[config.mk]
export PLATFORM = ihp-sg13g2
export DESIGN_NAME = fetch_queue
export DESIGN_NICKNAME = d
export VERILOG_FILES = /design/src/rtl/fetch_queue.sv
export SDC_FILE = /design/constraint.sdc
export NUM_CORES = 1
export LEC_CHECK = 0
export ABC_AREA = 0
export BUFFER_PORTS_ARGS = -buffer_cell sg13g2_buf_2
export CAP_MARGIN = 15
export CORE_MARGIN = 24
export CORE_UTILIZATION = 40
export DETAILED_ROUTE_END_ITERATION = 10
export SLEW_MARGIN = 15
export SYNTH_ARGS = -nofsm -noshare
export SYNTH_HDL_FRONTEND = slang
export SYNTH_SLANG_ARGS = --single-unit
[constraint.sdc]
create_clock -name clk -period 2.01 [get_ports clk]
set_input_delay 0.3015 -clock clk [delete_from_list [all_inputs] [get_ports clk]]
set_output_delay 0.3015 -clock clk [all_outputs]
set_load 0.005 [all_outputs]
[src/rtl/fetch_queue.sv]
// fetch_queue: fetch PC owner, in-order instruction-memory requester with a
// PC-tag FIFO, and a DEPTH-entry instruction queue feeding decode.
// Redirects flush the queue and drop responses still in flight.
// Optional build macro FETCH_QUEUE_BYPASS_EN: an empty queue forwards a
// returning instruction straight to decode in the same cycle.
module fetch_queue #(
    parameter int unsigned      WIDTH    = 32,
    parameter int unsigned      DEPTH    = 4,
    parameter logic [WIDTH-1:0] RESET_PC = '0
) (
    input  logic             clk,
    input  logic             rst,
    input  logic             redirect,
    input  logic [WIDTH-1:0] redirect_pc,
    output logic             imem_req,
    output logic [WIDTH-1:0] imem_addr,
    input  logic             imem_gnt,
    input  logic             imem_rvalid,
    input  logic [WIDTH-1:0] imem_rdata,
    output logic             dec_valid,
    output logic [WIDTH-1:0] dec_instr,
    output logic [WIDTH-1:0] dec_pc,
    output logic [WIDTH-1:0] dec_pcplus4,
    input  logic             dec_ready
);
    localparam int unsigned   PW         = $clog2(DEPTH);
    localparam int unsigned   CW         = $clog2(DEPTH + 1);
    localparam logic [CW:0]   FULL_LEVEL = (CW + 1)'(DEPTH);

    logic [WIDTH-1:0] fetchPc;
    logic [CW-1:0]    count;
    logic [CW-1:0]    outstanding;
    logic [CW-1:0]    discard;
    logic [PW-1:0]    rdPtr;
    logic [PW-1:0]    wrPtr;
    logic [PW-1:0]    tagRdPtr;
    logic [PW-1:0]    tagWrPtr;

    logic [WIDTH-1:0] instrMem [DEPTH];
    logic [WIDTH-1:0] pcMem    [DEPTH];
    logic [WIDTH-1:0] tagMem   [DEPTH];

    logic             grant;
    logic             respValid;
    logic             respKeep;
    logic             bypassHit;
    logic             push;
    logic             pop;
    logic [CW:0]      inUse;

    // Queue slots plus requests in flight never exceed DEPTH, so every
    // granted request already owns a queue slot and a tag slot.
    assign inUse     = {1'b0, count} + {1'b0, outstanding};
    assign imem_req  = rst && !redirect && (inUse < FULL_LEVEL);
    assign imem_addr = fetchPc;
    assign grant     = imem_req && imem_gnt;

    // A response with nothing outstanding is illegal and simply ignored.
    assign respValid = imem_rvalid && (outstanding != '0);
    assign respKeep  = respValid && (discard == '0);

`ifdef FETCH_QUEUE_BYPASS_EN
    assign bypassHit = respKeep && (count == '0);
`else
    assign bypassHit = 1'b0;
`endif

    assign dec_valid   = rst && ((count != '0) || bypassHit);
    assign dec_instr   = bypassHit ? imem_rdata : instrMem[rdPtr];
    assign dec_pc      = bypassHit ? tagMem[tagRdPtr] : pcMem[rdPtr];
    assign dec_pcplus4 = dec_pc + WIDTH'(4);

    // A redirect swallows any decode handshake in the same cycle.
    assign pop  = !redirect && dec_ready && (count != '0);
    assign push = respKeep && !(bypassHit && dec_ready);

    // Control state: fetch PC, queue/tag pointers, occupancy and drop count.
    // NOTE: sequential state uses non-blocking assignments so every register
    // samples the pre-edge values regardless of statement order.
    always_ff @(posedge clk or negedge rst) begin
        if (!rst) begin
            fetchPc     <= RESET_PC;
            count       <= '0;
            outstanding <= '0;
            discard     <= '0;
            rdPtr       <= '0;
            wrPtr       <= '0;
            tagRdPtr    <= '0;
            tagWrPtr    <= '0;
        end else begin
            // In-flight bookkeeping is independent of redirects: dropped
            // responses still return and still consume their tag.
            outstanding <= outstanding + CW'(grant) - CW'(respValid);
            if (grant)     tagWrPtr <= tagWrPtr + 1'b1;
            if (respValid) tagRdPtr <= tagRdPtr + 1'b1;

            if (redirect) begin
                fetchPc <= redirect_pc;
                count   <= '0;
                rdPtr   <= '0;
                wrPtr   <= '0;
                // Everything still in flight after this edge is stale.
                discard <= outstanding + CW'(grant) - CW'(respValid);
            end else begin
                if (grant) fetchPc <= fetchPc + WIDTH'(4);
                if (push)  wrPtr   <= wrPtr + 1'b1;
                if (pop)   rdPtr   <= rdPtr + 1'b1;
                count <= count + CW'(push) - CW'(pop);
                if (respValid && (discard != '0)) discard <= discard - 1'b1;
            end
        end
    end

    // Storage arrays: request PC tags and queued {instruction, PC} pairs.
    // NOTE: the arrays carry no reset; occupancy and pointers decide which
    // entries are meaningful, so clearing the data would only cost flops.
    always_ff @(posedge clk) begin
        if (grant) tagMem[tagWrPtr] <= fetchPc;
        if (push) begin
            instrMem[wrPtr] <= imem_rdata;
            pcMem[wrPtr]    <= tagMem[tagRdPtr];
        end
    end

`ifndef SYNTHESIS
    // Memory must never answer a request that was not issued.
    rvalidNeedsRequest: assert property (@(posedge clk) disable iff (!rst)
        imem_rvalid |-> (outstanding != '0));
`endif

endmodule

==> Word level (Yosys, flattened, before mapping) <==
Memories as Yosys holds them, arrays and structs flattened.
Index checks and enable logic that the tools add are counted.
{ "classes": {"n_addsub": 12, "mul": 0, "div_mod_pow": 0, "n_lt_le_gt_ge": 1, "eq_ne": 0, "n_shift": 0, "mux": 13, "bitwise_logic": 0, "reduce_logical": 18} }
{ "ops": {"columns": ["op", "count"], "rows": [
  ["$add 32x3->32 const B", 2],
  ["$mux 32", 2],
  ["$logic_and 1x1->1", 9],
  ["$mux 3", 3],
  ["$reduce_bool 3->1", 3],
  ["$add 2x1->2 const B", 4],
  ["$mux 2", 4],
  ["$reduce_bool 2->1", 4],
  ["$add 3x1->3", 2],
  ["$sub 3x1->3", 2],
  ["$add 3x3->4", 1],
  ["$lt 4x3->1 const B", 1],
  ["$mux 1", 4],
  ["$logic_not 3->1", 1],
  ["$sub 3x1->3 const B", 1],
  ["$logic_not 1->1", 1]
]} }
{ "word_totals": {"register_bits": 49, "latch_bits": 0, "ramBits": 384, "mem_bits_ro": 0, "inputBits": 70, "output_inout_bits": 130, "wordCells": 55, "memories": 3} }
{ "mem_list": {"columns": ["memory", "words", "width", "read_ports", "rd_ports_with_merged_regs", "wr", "line_no", "source"], "rows": [
  ["instrMem", 4, 32, 1, 0, 1, "39", "logic [WIDTH-1:0] instrMem [DEPTH];"],
  ["pcMem", 4, 32, 1, 0, 1, "40", "logic [WIDTH-1:0] pcMem [DEPTH];"],
  ["tagMem", 4, 32, 1, 0, 1, "41", "logic [WIDTH-1:0] tagMem [DEPTH];"]
]} }

==> Logic depth before layout (Yosys ltp) <==
Gate-level depths: netlist (run 1).
{ "logic_depth": {"word_depth": 7, "ltp_mapped": 11, "mapped_depth_nobuf": 6} }

==> Least setup slack after synthesis (run 1) <==
Ideal clock, no wire load.
{ "synth_timing": {"kind": "register -> output", "startpoint": "register rdPtr[0]", "endpoint": "output port dec_pcplus4[30]", "arrival_time_ns": 1.403, "required_ns": 1.709, "setup_slack_ns": 0.305, "path_stages_with_launch": 11, "path_buffers": 4, "path_cell_list": "dfrbpq_1 buf_16 buf_16 mux4_1 buf_2 and4_1 and4_1 buf_2 nand4_1 nor2_1 xor2_1"} }
{ "synth_between": {"elab_chain_cells": 2} }
{ "synth_rtl": {"columns": ["element", "line_no", "source"], "rows": [
  ["start, declared", "34", "logic [PW-1:0] rdPtr;"],
  ["start signal, assigned", "107", "if (pop) rdPtr <= rdPtr + 1'b1;"],
  ["$mem_v2 4x32", null, null],
  ["named net dec_pc[2]", "22", "output logic [WIDTH-1:0] dec_pc,"],
  ["$add 32x3->32", "71", "assign dec_pcplus4 = dec_pc + WIDTH'(4);"],
  ["end, declared", "23", "output logic [WIDTH-1:0] dec_pcplus4,"]
]} }
The timed path passes the listed nets, and every way through them passes these cells.

==> Worst setup path in the final report (run 1) <==
{ "layout_timing": {"startpoint": "register rdPtr[0]", "endpoint": "output port dec_pcplus4[29]"} }
{ "layout_between": {"elab_chain_cells": 2} }
{ "layout_rtl": {"columns": ["element", "line_no"], "rows": [
  ["$mem_v2 4x32", null],
  ["$add 32x3->32", "71"]
]} }
Every way passes these cells.

==> impl_metrics.json, run 1 <==
{
  "status": "complete, but fails checks",
  "failed_checks": "setup timing",
  "ctsHoldBuffers": 0,
  "overflow": 0,
  "critPathMaxFanout": 6,
  "drt-initial-drc-count": 540,
  "yosysSeqAreaShare": 0.579,
  "final_layout_size_suffix_gt1_frac": 0.162,
  "max_clock_freq_mhz": 454,
  "yosysUniqueCellTypes": 33,
  "min_period_ns": 2.20,
  "clk_latency_ns": 0.29,
  "antenna_found_initial": 0,
  "syn_area_um2": 36600,
  "cpPeakStageDelay_ns": 0.25,
  "dr_wl_metal3_mm": 29.5,
  "dr_total_vias": 12200,
  "rr_worst_depth": 8,
  "wire_per_inst_um": 33.1,
  "rsz0062_at_grt": "true",
  "final_antenna_net_count": 0,
  "cts_tree": "built",
  "rows": 79,
  "ys_ff_latch": 433,
  "cts.sinks": 433,
  "num_io_pins": 200,
  "fin_crit_sh": 1.10,
  "taps": 0,
  "dp_hpwl_mm": 53.2,
  "worstMarginPinSlew_ns": 0.419,
  "reg2reg_slack_ns": 0.25,
  "wl_mm": 68.8,
  "vdd_drop_max_mv": 11.5,
  "n_fill_cell": 4878,
  "final_nets": 2146,
  "critPathCaptureType": "output port",
  "dp_slack_ns": -0.112,
  "synth_warnings": 1,
  "drv_slew": 0,
  "timing.final.ws_setup_ns": -0.194,
  "route.detailed.drc": 0,
  "min_to": "imem_addr[12]",
  "avgSynthCellArea_um2": 26.2,
  "p_sw_mw": 6.35,
  "p_leak_nw": 3180,
  "setup_viol": 16,
  "grt_max_degree": 9,
  "power_density_nw_per_um2": 698,
  "hp-class": "in -> reg",
  "avgViaCountPerCell": 5.89,
  "slew_headroom": 0.833,
  "crit_type": "reg -> out",
  "wl_metal4_mm": 1.11,
  "hold_violations": 0,
  "pwr-share-comb": 0.220,
  "min-delay-start": "redirect_pc[12]",
  "root_buffer": "buf_16",
  "cp-start-kind": "flop",
  "syn_to_final_growth_pct": 21.0,
  "synth_cells": 1400,
  "p_seq_frac": 0.544,
  "cp_slowest_cell": "and4_2",
  "critPathRequiredTime_ns": 1.71,
  "port_buffers": 199,
  "dr.pass1.iters": 4,
  "path_cells": "buf_8, mux4_1, and4_1, and4_2, nand4_1, buf_2, buf_1, xnor2_1, buf_2",
  "internal_power_mw": 24.6,
  "die_x_um": 351,
  "hold_ws_ns": 0.181,
  "drv_fanout": 0,
  "grt_pass1_vias": 13600,
  "final_common_cell": "dfrbpq_1",
  "antennaDiodeCount": 0,
  "crit_family": "simple AND/OR/NAND/NOR gates",
  "switching_share": 0.205,
  "crit_cells": 9,
  "max_cap_viol_count": 0,
  "layout_common_cells": "dfrbpq_1, tiehi, mux2_1",
  "htreeDepth": 3,
  "min_delay_path_depth": 3,
  "crit_buf_inv": 4,
  "die-area_um2": 123000,
  "crit_top_cell": "buf_2",
  "clock_path_buffers": 3,
  "reg2reg_to": "imem_addr[25]",
  "grt_pass1_wl_mm": 103,
  "worstReg2RegStart": "imem_addr[10]",
  "core_um2": 90300,
  "path_clk_slew_ns": 0.03,
  "grt_usage": 0.0722,
  "arrival_ns": 1.90,
  "start_util": 0.406,
  "power_mw": 30.9,
  "metal2_length_mm": 38.1,
  "dieHeight_um": 351,
  "cts_made_buffers": 64,
  "fin_skew_ns": 0.00664,
  "gp_congestion": 0.533,
  "p_clk_frac": 0.236
}
## power by group through the flow
stage / Sequential (mW) / Combinational [mW] / Clock [mW]
global placement: 16.9 / 6.73 / 0
global route: 17.1 / 7.45 / 7.70
finish: 16.8 / 6.81 / 7.29
floorplan: 16.4 / 5.04 / 0
detailed placement: 16.9 / 6.87 / 0
CTS: 16.8 / 6.94 / 7.38
## cells by family after synthesis
family / Yosys count / synth area share
multiplexers: 478 / 0.289
flip-flops: 433 / 0.579
AND/OR/NAND/NOR: 197 / 0.0481
buffers and inverters: 165 / 0.0436
AO/OA/AOI/OAI: 75 / 0.0196
XOR/XNOR: 51 / 0.0202
other: 1 / 0.000198
## stage by stage
step | setup TNS (ns) | std cells | cell area, um2 | util
global route | -5.15 | 2077 | 44300 | 0.491
floorplan | 0 | 1783 | 39400 | -
detailed placement | -0.906 | 2006 | 41200 | 0.456
finish | -2.24 | 2077 | 44300 | 0.491
global placement | -0.322 | 2006 | 41200 | 0.456
CTS | -3.05 | 2076 | 44300 | 0.490
## metal layers
layer   global-route usage  up-vias  share of wire
Metal5                   0        -        0.00025
Metal4                   0        4          0.016
Metal3               0.113      144           0.43
Metal2               0.182     5619           0.55
Metal1                   -     6465              -
## Yosys cell counts
cell type | n | share of area
nor2_2 | 1 | 0.00030
nor2_1 | 32 | 0.0063
a22oi_1 | 14 | 0.0041
nand3b_1 | 6 | 0.0021
dfrbpq_1 | 433 | 0.58
nand4_1 | 16 | 0.0048
a221oi_1 | 1 | 0.00040
mux4_1 | 96 | 0.10
nor3_1 | 14 | 0.0035
nand2b_1 | 6 | 0.0015
and3_1 | 3 | 0.0010
and4_1 | 7 | 0.0028
buf_4 | 14 | 0.0055
inv_1 | 18 | 0.0027
tiehi | 1 | 0.00020
buf_2 | 60 | 0.015
xnor2_1 | 31 | 0.012
nand2_1 | 58 | 0.011
buf_8 | 2 | 0.0013
nand3_1 | 23 | 0.0057
o21ai_1 | 43 | 0.011
xor2_1 | 20 | 0.0079
or3_1 | 2 | 0.00069
nor2b_1 | 10 | 0.0025
nor4_1 | 1 | 0.00030
a21o_1 | 2 | 0.00069
a21oi_1 | 15 | 0.0037
buf_1 | 66 | 0.013
nor3_2 | 2 | 0.00089
and2_1 | 15 | 0.0037
buf_16 | 5 | 0.0062
nor4_2 | 1 | 0.00059
mux2_1 | 382 | 0.19
## how the worst max path moves through the flow
stage             start         endpoint
2_1_floorplan  rdPtr[0]  dec_pcplus4[30]
3_3_place_gp   rdPtr[0]  dec_pcplus4[31]
3_5_place_dp   rdPtr[0]  dec_pcplus4[30]
4_1_cts        rdPtr[0]  dec_pcplus4[29]
5_1_grt        rdPtr[0]  dec_pcplus4[31]
6_report       rdPtr[0]  dec_pcplus4[29]
## tightest hold or removal path, cell delays in order
cell and delay [ns]:
buf_2 0.06, nand2_1 0.03, o21ai_1 0.04
## final cells by class
cell class,count,area (um2),area share
clock buffer,66,2990,0.0676
clock inverter,1,5.44,0.000123
inverter,18,98.0,0.00221
multi-input combinational,801,13800,0.312
sequential,433,21200,0.479
tie,384,2790,0.0629
timing repair buffer,374,3390,0.0766
## timing repair
action	CTS	global route
pin swaps	3	4
setup buffers	3	1
resized for setup	18	8
endpoints found under the setup margin	49	42
## flip-flops by register name, indices dropped and copies added (netlist names)
name and count:
tagRdPtr 2, discard 3, tagWrPtr 2, outstanding 3, instrMem 128, wrPtr 2, pcMem 128, tagMem 128
rdPtr 2, imem_addr 32, count 3
(Power assumes the default switching activity.)
==> inputs of run 2 (changes only) <==
--- a/config.mk
+++ b/config.mk
@@ -8,6 +8,7 @@
 export ABC_AREA = 0
 export BUFFER_PORTS_ARGS = -buffer_cell sg13g2_buf_2
 export CAP_MARGIN = 15
+export CORE_ASPECT_RATIO = 1.4
 export CORE_MARGIN = 24
 export CORE_UTILIZATION = 40
 export DETAILED_ROUTE_END_ITERATION = 10
==> impl_metrics.json, run 2 (synthesized netlist as in run 1, its figures left out) <==
{
  "status": "complete, but fails checks",
  "failed_checks": "setup timing",
  "regArea_um2": 21200,
  "avgViaCountPerCell": 5.86,
  "grt_pass1_vias": 13800,
  "placed_area_um2": 41400,
  "drt-initial-drc-count": 437,
  "dieHeight_um": 406,
  "grt_usage": 0.0718,
  "max_clock_freq_mhz": 477,
  "port_buffers": 199,
  "rr_worst_depth": 7,
  "cts_tree": "built",
  "path_cells": "buf_16, buf_4, mux4_1, and2_2, and4_2, buf_8, buf_1, buf_8, buf_8, nand2_2, xnor2_1, buf_2",
  "grt_pass1_wl_mm": 104,
  "taps": 0,
  "design_area_um2": 44700,
  "crit_top_cell": "buf_8",
  "root_buffer": "buf_16",
  "antenna_found_initial": 0,
  "crit_type": "reg -> out",
  "min_delay_path_depth": 3,
  "die_x_um": 304,
  "num_io_pins": 200,
  "max_cap_viol_count": 0,
  "rsz0062_at_grt": "true",
  "wire_per_inst_um": 32.5,
  "htreeDepth": 3,
  "dr_total_vias": 12300,
  "final_common_cell": "dfrbpq_1",
  "fin_skew_ns": 0.00892,
  "hold_violations": 0,
  "grt_max_degree": 9,
  "overflow": 0,
  "metal2_length_mm": 35.8,
  "dp_hpwl_mm": 53.6,
  "hp-class": "in -> reg",
  "core_um2": 90700,
  "ctsHoldBuffers": 0,
  "cts.sinks": 433,
  "final_layout_size_suffix_gt1_frac": 0.165,
  "timing.final.ws_setup_ns": -0.0855,
  "drv_slew": 0,
  "start_util": 0.404,
  "critPathMaxFanout": 8,
  "p_leak_nw": 3190,
  "fin_util": 0.493,
  "layout_common_cells": "dfrbpq_1, tiehi, mux2_1",
  "dp_slack_ns": -0.0603,
  "cp-start-kind": "flop",
  "cpPeakStageDelay_ns": 0.21,
  "setup_viol": 13,
  "die-area_um2": 123000,
  "cts_made_buffers": 64,
  "dr_wl_metal3_mm": 31.9,
  "rows": 94,
  "arrival_ns": 1.79,
  "multi_input_area_um2": 13800,
  "n_fill_cell": 4878,
  "worstMarginPinSlew_ns": 0.338,
  "drv_fanout": 0,
  "hold_ws_ns": 0.189,
  "dr.pass1.iters": 4,
  "syn_to_final_growth_pct": 22.1,
  "fin_crit_sh": 1.04,
  "slew_headroom": 0.865,
  "power_density_nw_per_um2": 694,
  "largestRegisters": "instrMem: 128 flops, pcMem: 128 flops, tagMem: 128 flops",
  "min_period_ns": 2.10,
  "clk_latency_ns": 0.29,
  "final_antenna_net_count": 0,
  "critPathCaptureType": "output port",
  "final_nets": 2177,
  "antennaDiodeCount": 0,
  "wl_mm": 68.5,
  "route.detailed.drc": 0,
  "path_clk_slew_ns": 0.02,
  "cp_slowest_cell": "dfrbpq_2",
  "critPathRequiredTime_ns": 1.71,
  "wl_metal4_um": 768,
  "vdd_drop_max_mv": 19.6,
  "gp_congestion": 0.553,
  "clock_path_buffers": 3
}
run 2: cell types whose count changed in the layout (fill, tap and decap cells not counted), moves of 3 or more:
cell,change
buf_1,+26
buf_8,+7
nand2_2,+3
nand2_1,-3
buf_4,+4
buf_2,-7
run 2: worst max-delay path, delay by kind of cell, from the launching register on:
| family | cells | cell delay [ns] |
|---|---|---|
| xor gates and xnor gates | 1 | 0.10 |
| buffers and inverters | 7 | 0.58 |
| DFF | 1 | 0.21 |
| muxes | 1 | 0.21 |
| and+or+nand+nor | 3 | 0.38 |
run 2: timing repair:
action	in CTS	in global routing
gates resized for setup	27	16
setup endpoints to repair	49	36
setup buffers	6	7
pin swaps	7	6
run 2: area by class of cell:
| type | count | area share |
|---|---|---|
| clock buffers | 66 | 0.0669 |
| multi-input cells | 801 | 0.309 |
| flip-flops and latches | 433 | 0.474 |
| clock inverters | 1 | 0.000122 |
| inverters | 18 | 0.00219 |
| repair buffers | 405 | 0.0847 |
| tie cells | 384 | 0.0623 |
run 2: metrics by stage:
step,TNS [ns],power [mW],cells
after floorplan,0,21.4,1783
after global placement,-0.0248,23.8,2031
after detailed placement,-0.114,24.0,2031
after CTS,-1.03,31.3,2103
after global routing,-3.37,32.3,2108
final,-0.514,31.0,2108
run 2: final timing paths:
check | start | end | slack, ns
worst max register to register | count[2] | tagMem[1][16] | 0.32
max in group asynchronous | rst | imem_addr[21] | 0.91
worst min-delay path | redirect_pc[16] | imem_addr[16] | 0.19
worst min register to register | tagMem[2][5] | tagMem[2][5] | 0.29
min in group asynchronous | rst | imem_addr[3] | 0.39
worst max-delay path | rdPtr[0] | dec_pcplus4[17] | -0.09
run 2: routing by layer:
layer / vias up / track usage / share of wire
Metal2: 5713 / 0.172 / 0.52
Metal1: 6522 / - / -
Metal5: - / 0 / 0
Metal4: 0 / 0.0000688 / 0.011
Metal3: 108 / 0.120 / 0.47
run 2: where the power goes:
| part | internal (mW) | total, mW | switching [mW] |
|---|---|---|---|
| clock | 4.77 | 7.28 | 2.50 |
| sequential | 15.7 | 16.8 | 1.08 |
| combinational | 4.21 | 6.99 | 2.79 |
==> inputs of run 3 (changes only) <==
--- a/config.mk
+++ b/config.mk
@@ -12,6 +12,7 @@
 export CORE_MARGIN = 24
 export CORE_UTILIZATION = 40
 export DETAILED_ROUTE_END_ITERATION = 10
+export RECOVER_POWER = 100
 export SLEW_MARGIN = 15
 export SYNTH_ARGS = -nofsm -noshare
 export SYNTH_HDL_FRONTEND = slang
==> constraint.sdc (replaced) <==
create_clock -name clk -period 2 [get_ports clk]
set_input_delay 0.3 -clock clk [delete_from_list [all_inputs] [get_ports clk]]
set_output_delay 0.3 -clock clk [all_outputs]
set_load 0.005 [all_outputs]
==> impl_metrics.json, run 3 (synthesized netlist as in run 1, its figures left out) <==
{
  "use_metal3": 0.120,
  "dp_slack_ns": -0.0151,
  "dieHeight_um": 406,
  "cts.sinks": 433,
  "power_density_nw_per_um2": 699,
  "antenna_found_initial": 0,
  "dr.pass1.iters": 4,
  "final_cells": 2101,
  "cts_made_buffers": 64,
  "critPathCaptureType": "output port",
  "clock_path_buffers": 3,
  "avgViaCountPerCell": 5.84,
  "antennaDiodeCount": 0,
  "worstMarginPinSlew_ns": 0.398,
  "metal4_usage": 0,
  "grt_busiest_layer": "Metal2",
  "fin_skew_ns": 0.00793,
  "internal_power_mw": 24.8,
  "crit_type": "reg -> out",
  "timing.final.ws_setup_ns": -0.138,
  "dp_hpwl_mm": 53.0,
  "core_um2": 90700,
  "switching_share": 0.206,
  "p_clk_frac": 0.235,
  "cp-start-kind": "flop",
  "final_nets": 2170,
  "root_buffer": "buf_16",
  "placed_area_um2": 41400,
  "hold_ws_ns": 0.180,
  "arrival_ns": 1.84,
  "wire_per_inst_um": 32.4,
  "fin_util": 0.492,
  "grt_pass1_vias": 13700,
  "status": "complete, but fails checks",
  "path_clk_slew_ns": 0.02,
  "taps": 0,
  "die_x_um": 304,
  "vdd_drop_max_mv": 14.3,
  "dr_total_vias": 12300,
  "port_buffers": 199,
  "n_fill_cell": 4920,
  "gp_congestion": 0.553,
  "worstReg2RegStart": "outstanding[0]",
  "fin_crit_sh": 1.07,
  "num_io_pins": 200,
  "final_antenna_net_count": 0,
  "use_metal2": 0.169,
  "hp-class": "in -> reg",
  "htreeDepth": 3,
  "cts_tree": "built",
  "setup_viol": 14,
  "pwr-share-comb": 0.224,
  "reg2reg_slack_ns": 0.19,
  "largestRegisters": "instrMem: 128 flops, pcMem: 128 flops, tagMem: 128 flops",
  "rsz0062_at_grt": "true",
  "rows": 94,
  "syn_to_final_growth_pct": 21.8,
  "rr_worst_depth": 8,
  "max_clock_freq_mhz": 468,
  "failed_checks": "setup timing",
  "drt-initial-drc-count": 409,
  "critPathMaxFanout": 7,
  "grt_max_degree": 9,
  "ctsHoldBuffers": 0,
  "final_common_cell": "dfrbpq_1",
  "route.detailed.drc": 0,
  "clk_latency_ns": 0.29,
  "overflow": 0,
  "drv_slew": 0,
  "max_cap_viol_count": 0,
  "p_seq_frac": 0.541,
  "p_sw_mw": 6.42,
  "layout_common_cells": "dfrbpq_1, tiehi, mux2_1",
  "min_period_ns": 2.14,
  "drv_fanout": 0,
  "start_util": 0.404,
  "die-area_um2": 123000,
  "final_layout_size_suffix_gt1_frac": 0.147,
  "design_area_um2": 44600,
  "numPlacedInstances": 2026,
  "hold_violations": 0,
  "min_delay_path_depth": 3,
  "reg2reg_to": "instrMem[0][10]",
  "slew_headroom": 0.841,
  "critPathRequiredTime_ns": 1.70,
  "wl_mm": 68.0,
  "grt_pass1_wl_mm": 103,
  "min-delay-start": "redirect_pc[14]",
  "grt_usage": 0.0712,
  "min_to": "imem_addr[14]",
  "p_leak_nw": 3190
}
-- run 3: cell types whose count changed in the layout (fill, tap and decap cells not counted), sizes merged --
| cell | previous run | this run |
|---|---|---|
| buf | 471 | 464 |
-- run 3: power groups by stage --
stage | Combinational, mW | Sequential (mW) | Clock [mW]
finish | 7.00 | 16.9 | 7.32
global route | 7.68 | 17.1 | 7.69
CTS | 7.19 | 16.9 | 7.39
detailed placement | 7.09 | 17.0 | 0
global placement | 6.98 | 16.9 | 0
floorplan | 5.06 | 16.4 | 0
-- run 3: repair_timing --
item | in CTS | in global routing
setup endpoints to repair | 46 | 43
pin swaps | 8 | 6
gates resized for setup | 35 | 11
setup buffers | 5 | 3
-- run 3: critical path, cell delays in order, from the launching register on --
cell and delay, ns:
dfrbpq_2 0.23, buf_8 0.11, mux4_1 0.24, and4_1 0.18
and4_1 0.20, buf_8 0.10, nand4_1 0.10, buf_4 0.11
nor2_2 0.07, xor2_1 0.12, buf_2 0.10
-- run 3: worst max path at each step --
stage	cells after the start	endpoint	start	slack [ns]
floorplan	10	dec_pcplus4[30]	rdPtr[0]	0.30
global placement	10	dec_pcplus4[31]	rdPtr[0]	0.02
detailed placement	10	dec_pcplus4[31]	rdPtr[0]	-0.02
CTS	10	dec_pcplus4[31]	rdPtr[0]	-0.18
global route	10	dec_pcplus4[31]	rdPtr[0]	-0.26
finish	10	dec_pcplus4[31]	rdPtr[0]	-0.14
-- run 3: cell type report --
| type | instances | area, um2 | area share |
|---|---|---|---|
| clock buffer | 66 | 2990 | 0.0671 |
| clock inverter | 1 | 5.44 | 0.000122 |
| inverter | 18 | 98.0 | 0.00220 |
| multi-input combinational | 801 | 13800 | 0.310 |
| sequential | 433 | 21200 | 0.476 |
| tie | 384 | 2790 | 0.0625 |
| timing repair buffer | 398 | 3680 | 0.0824 |
-- run 3: metal layers --
metal	vias to the layer above	wire, um
Metal4	2	529
Metal2	5661	35500
Metal1	6521	-
Metal5	-	3
Metal3	81	32000
-- run 3: metrics by stage --
step / TNS [ns] / power [mW]
finish: -1.05 / 31.2
global route: -3.71 / 32.5
CTS: -1.80 / 31.5
detailed placement: -0.0151 / 24.1
global placement: 0 / 23.9
floorplan: 0 / 21.5
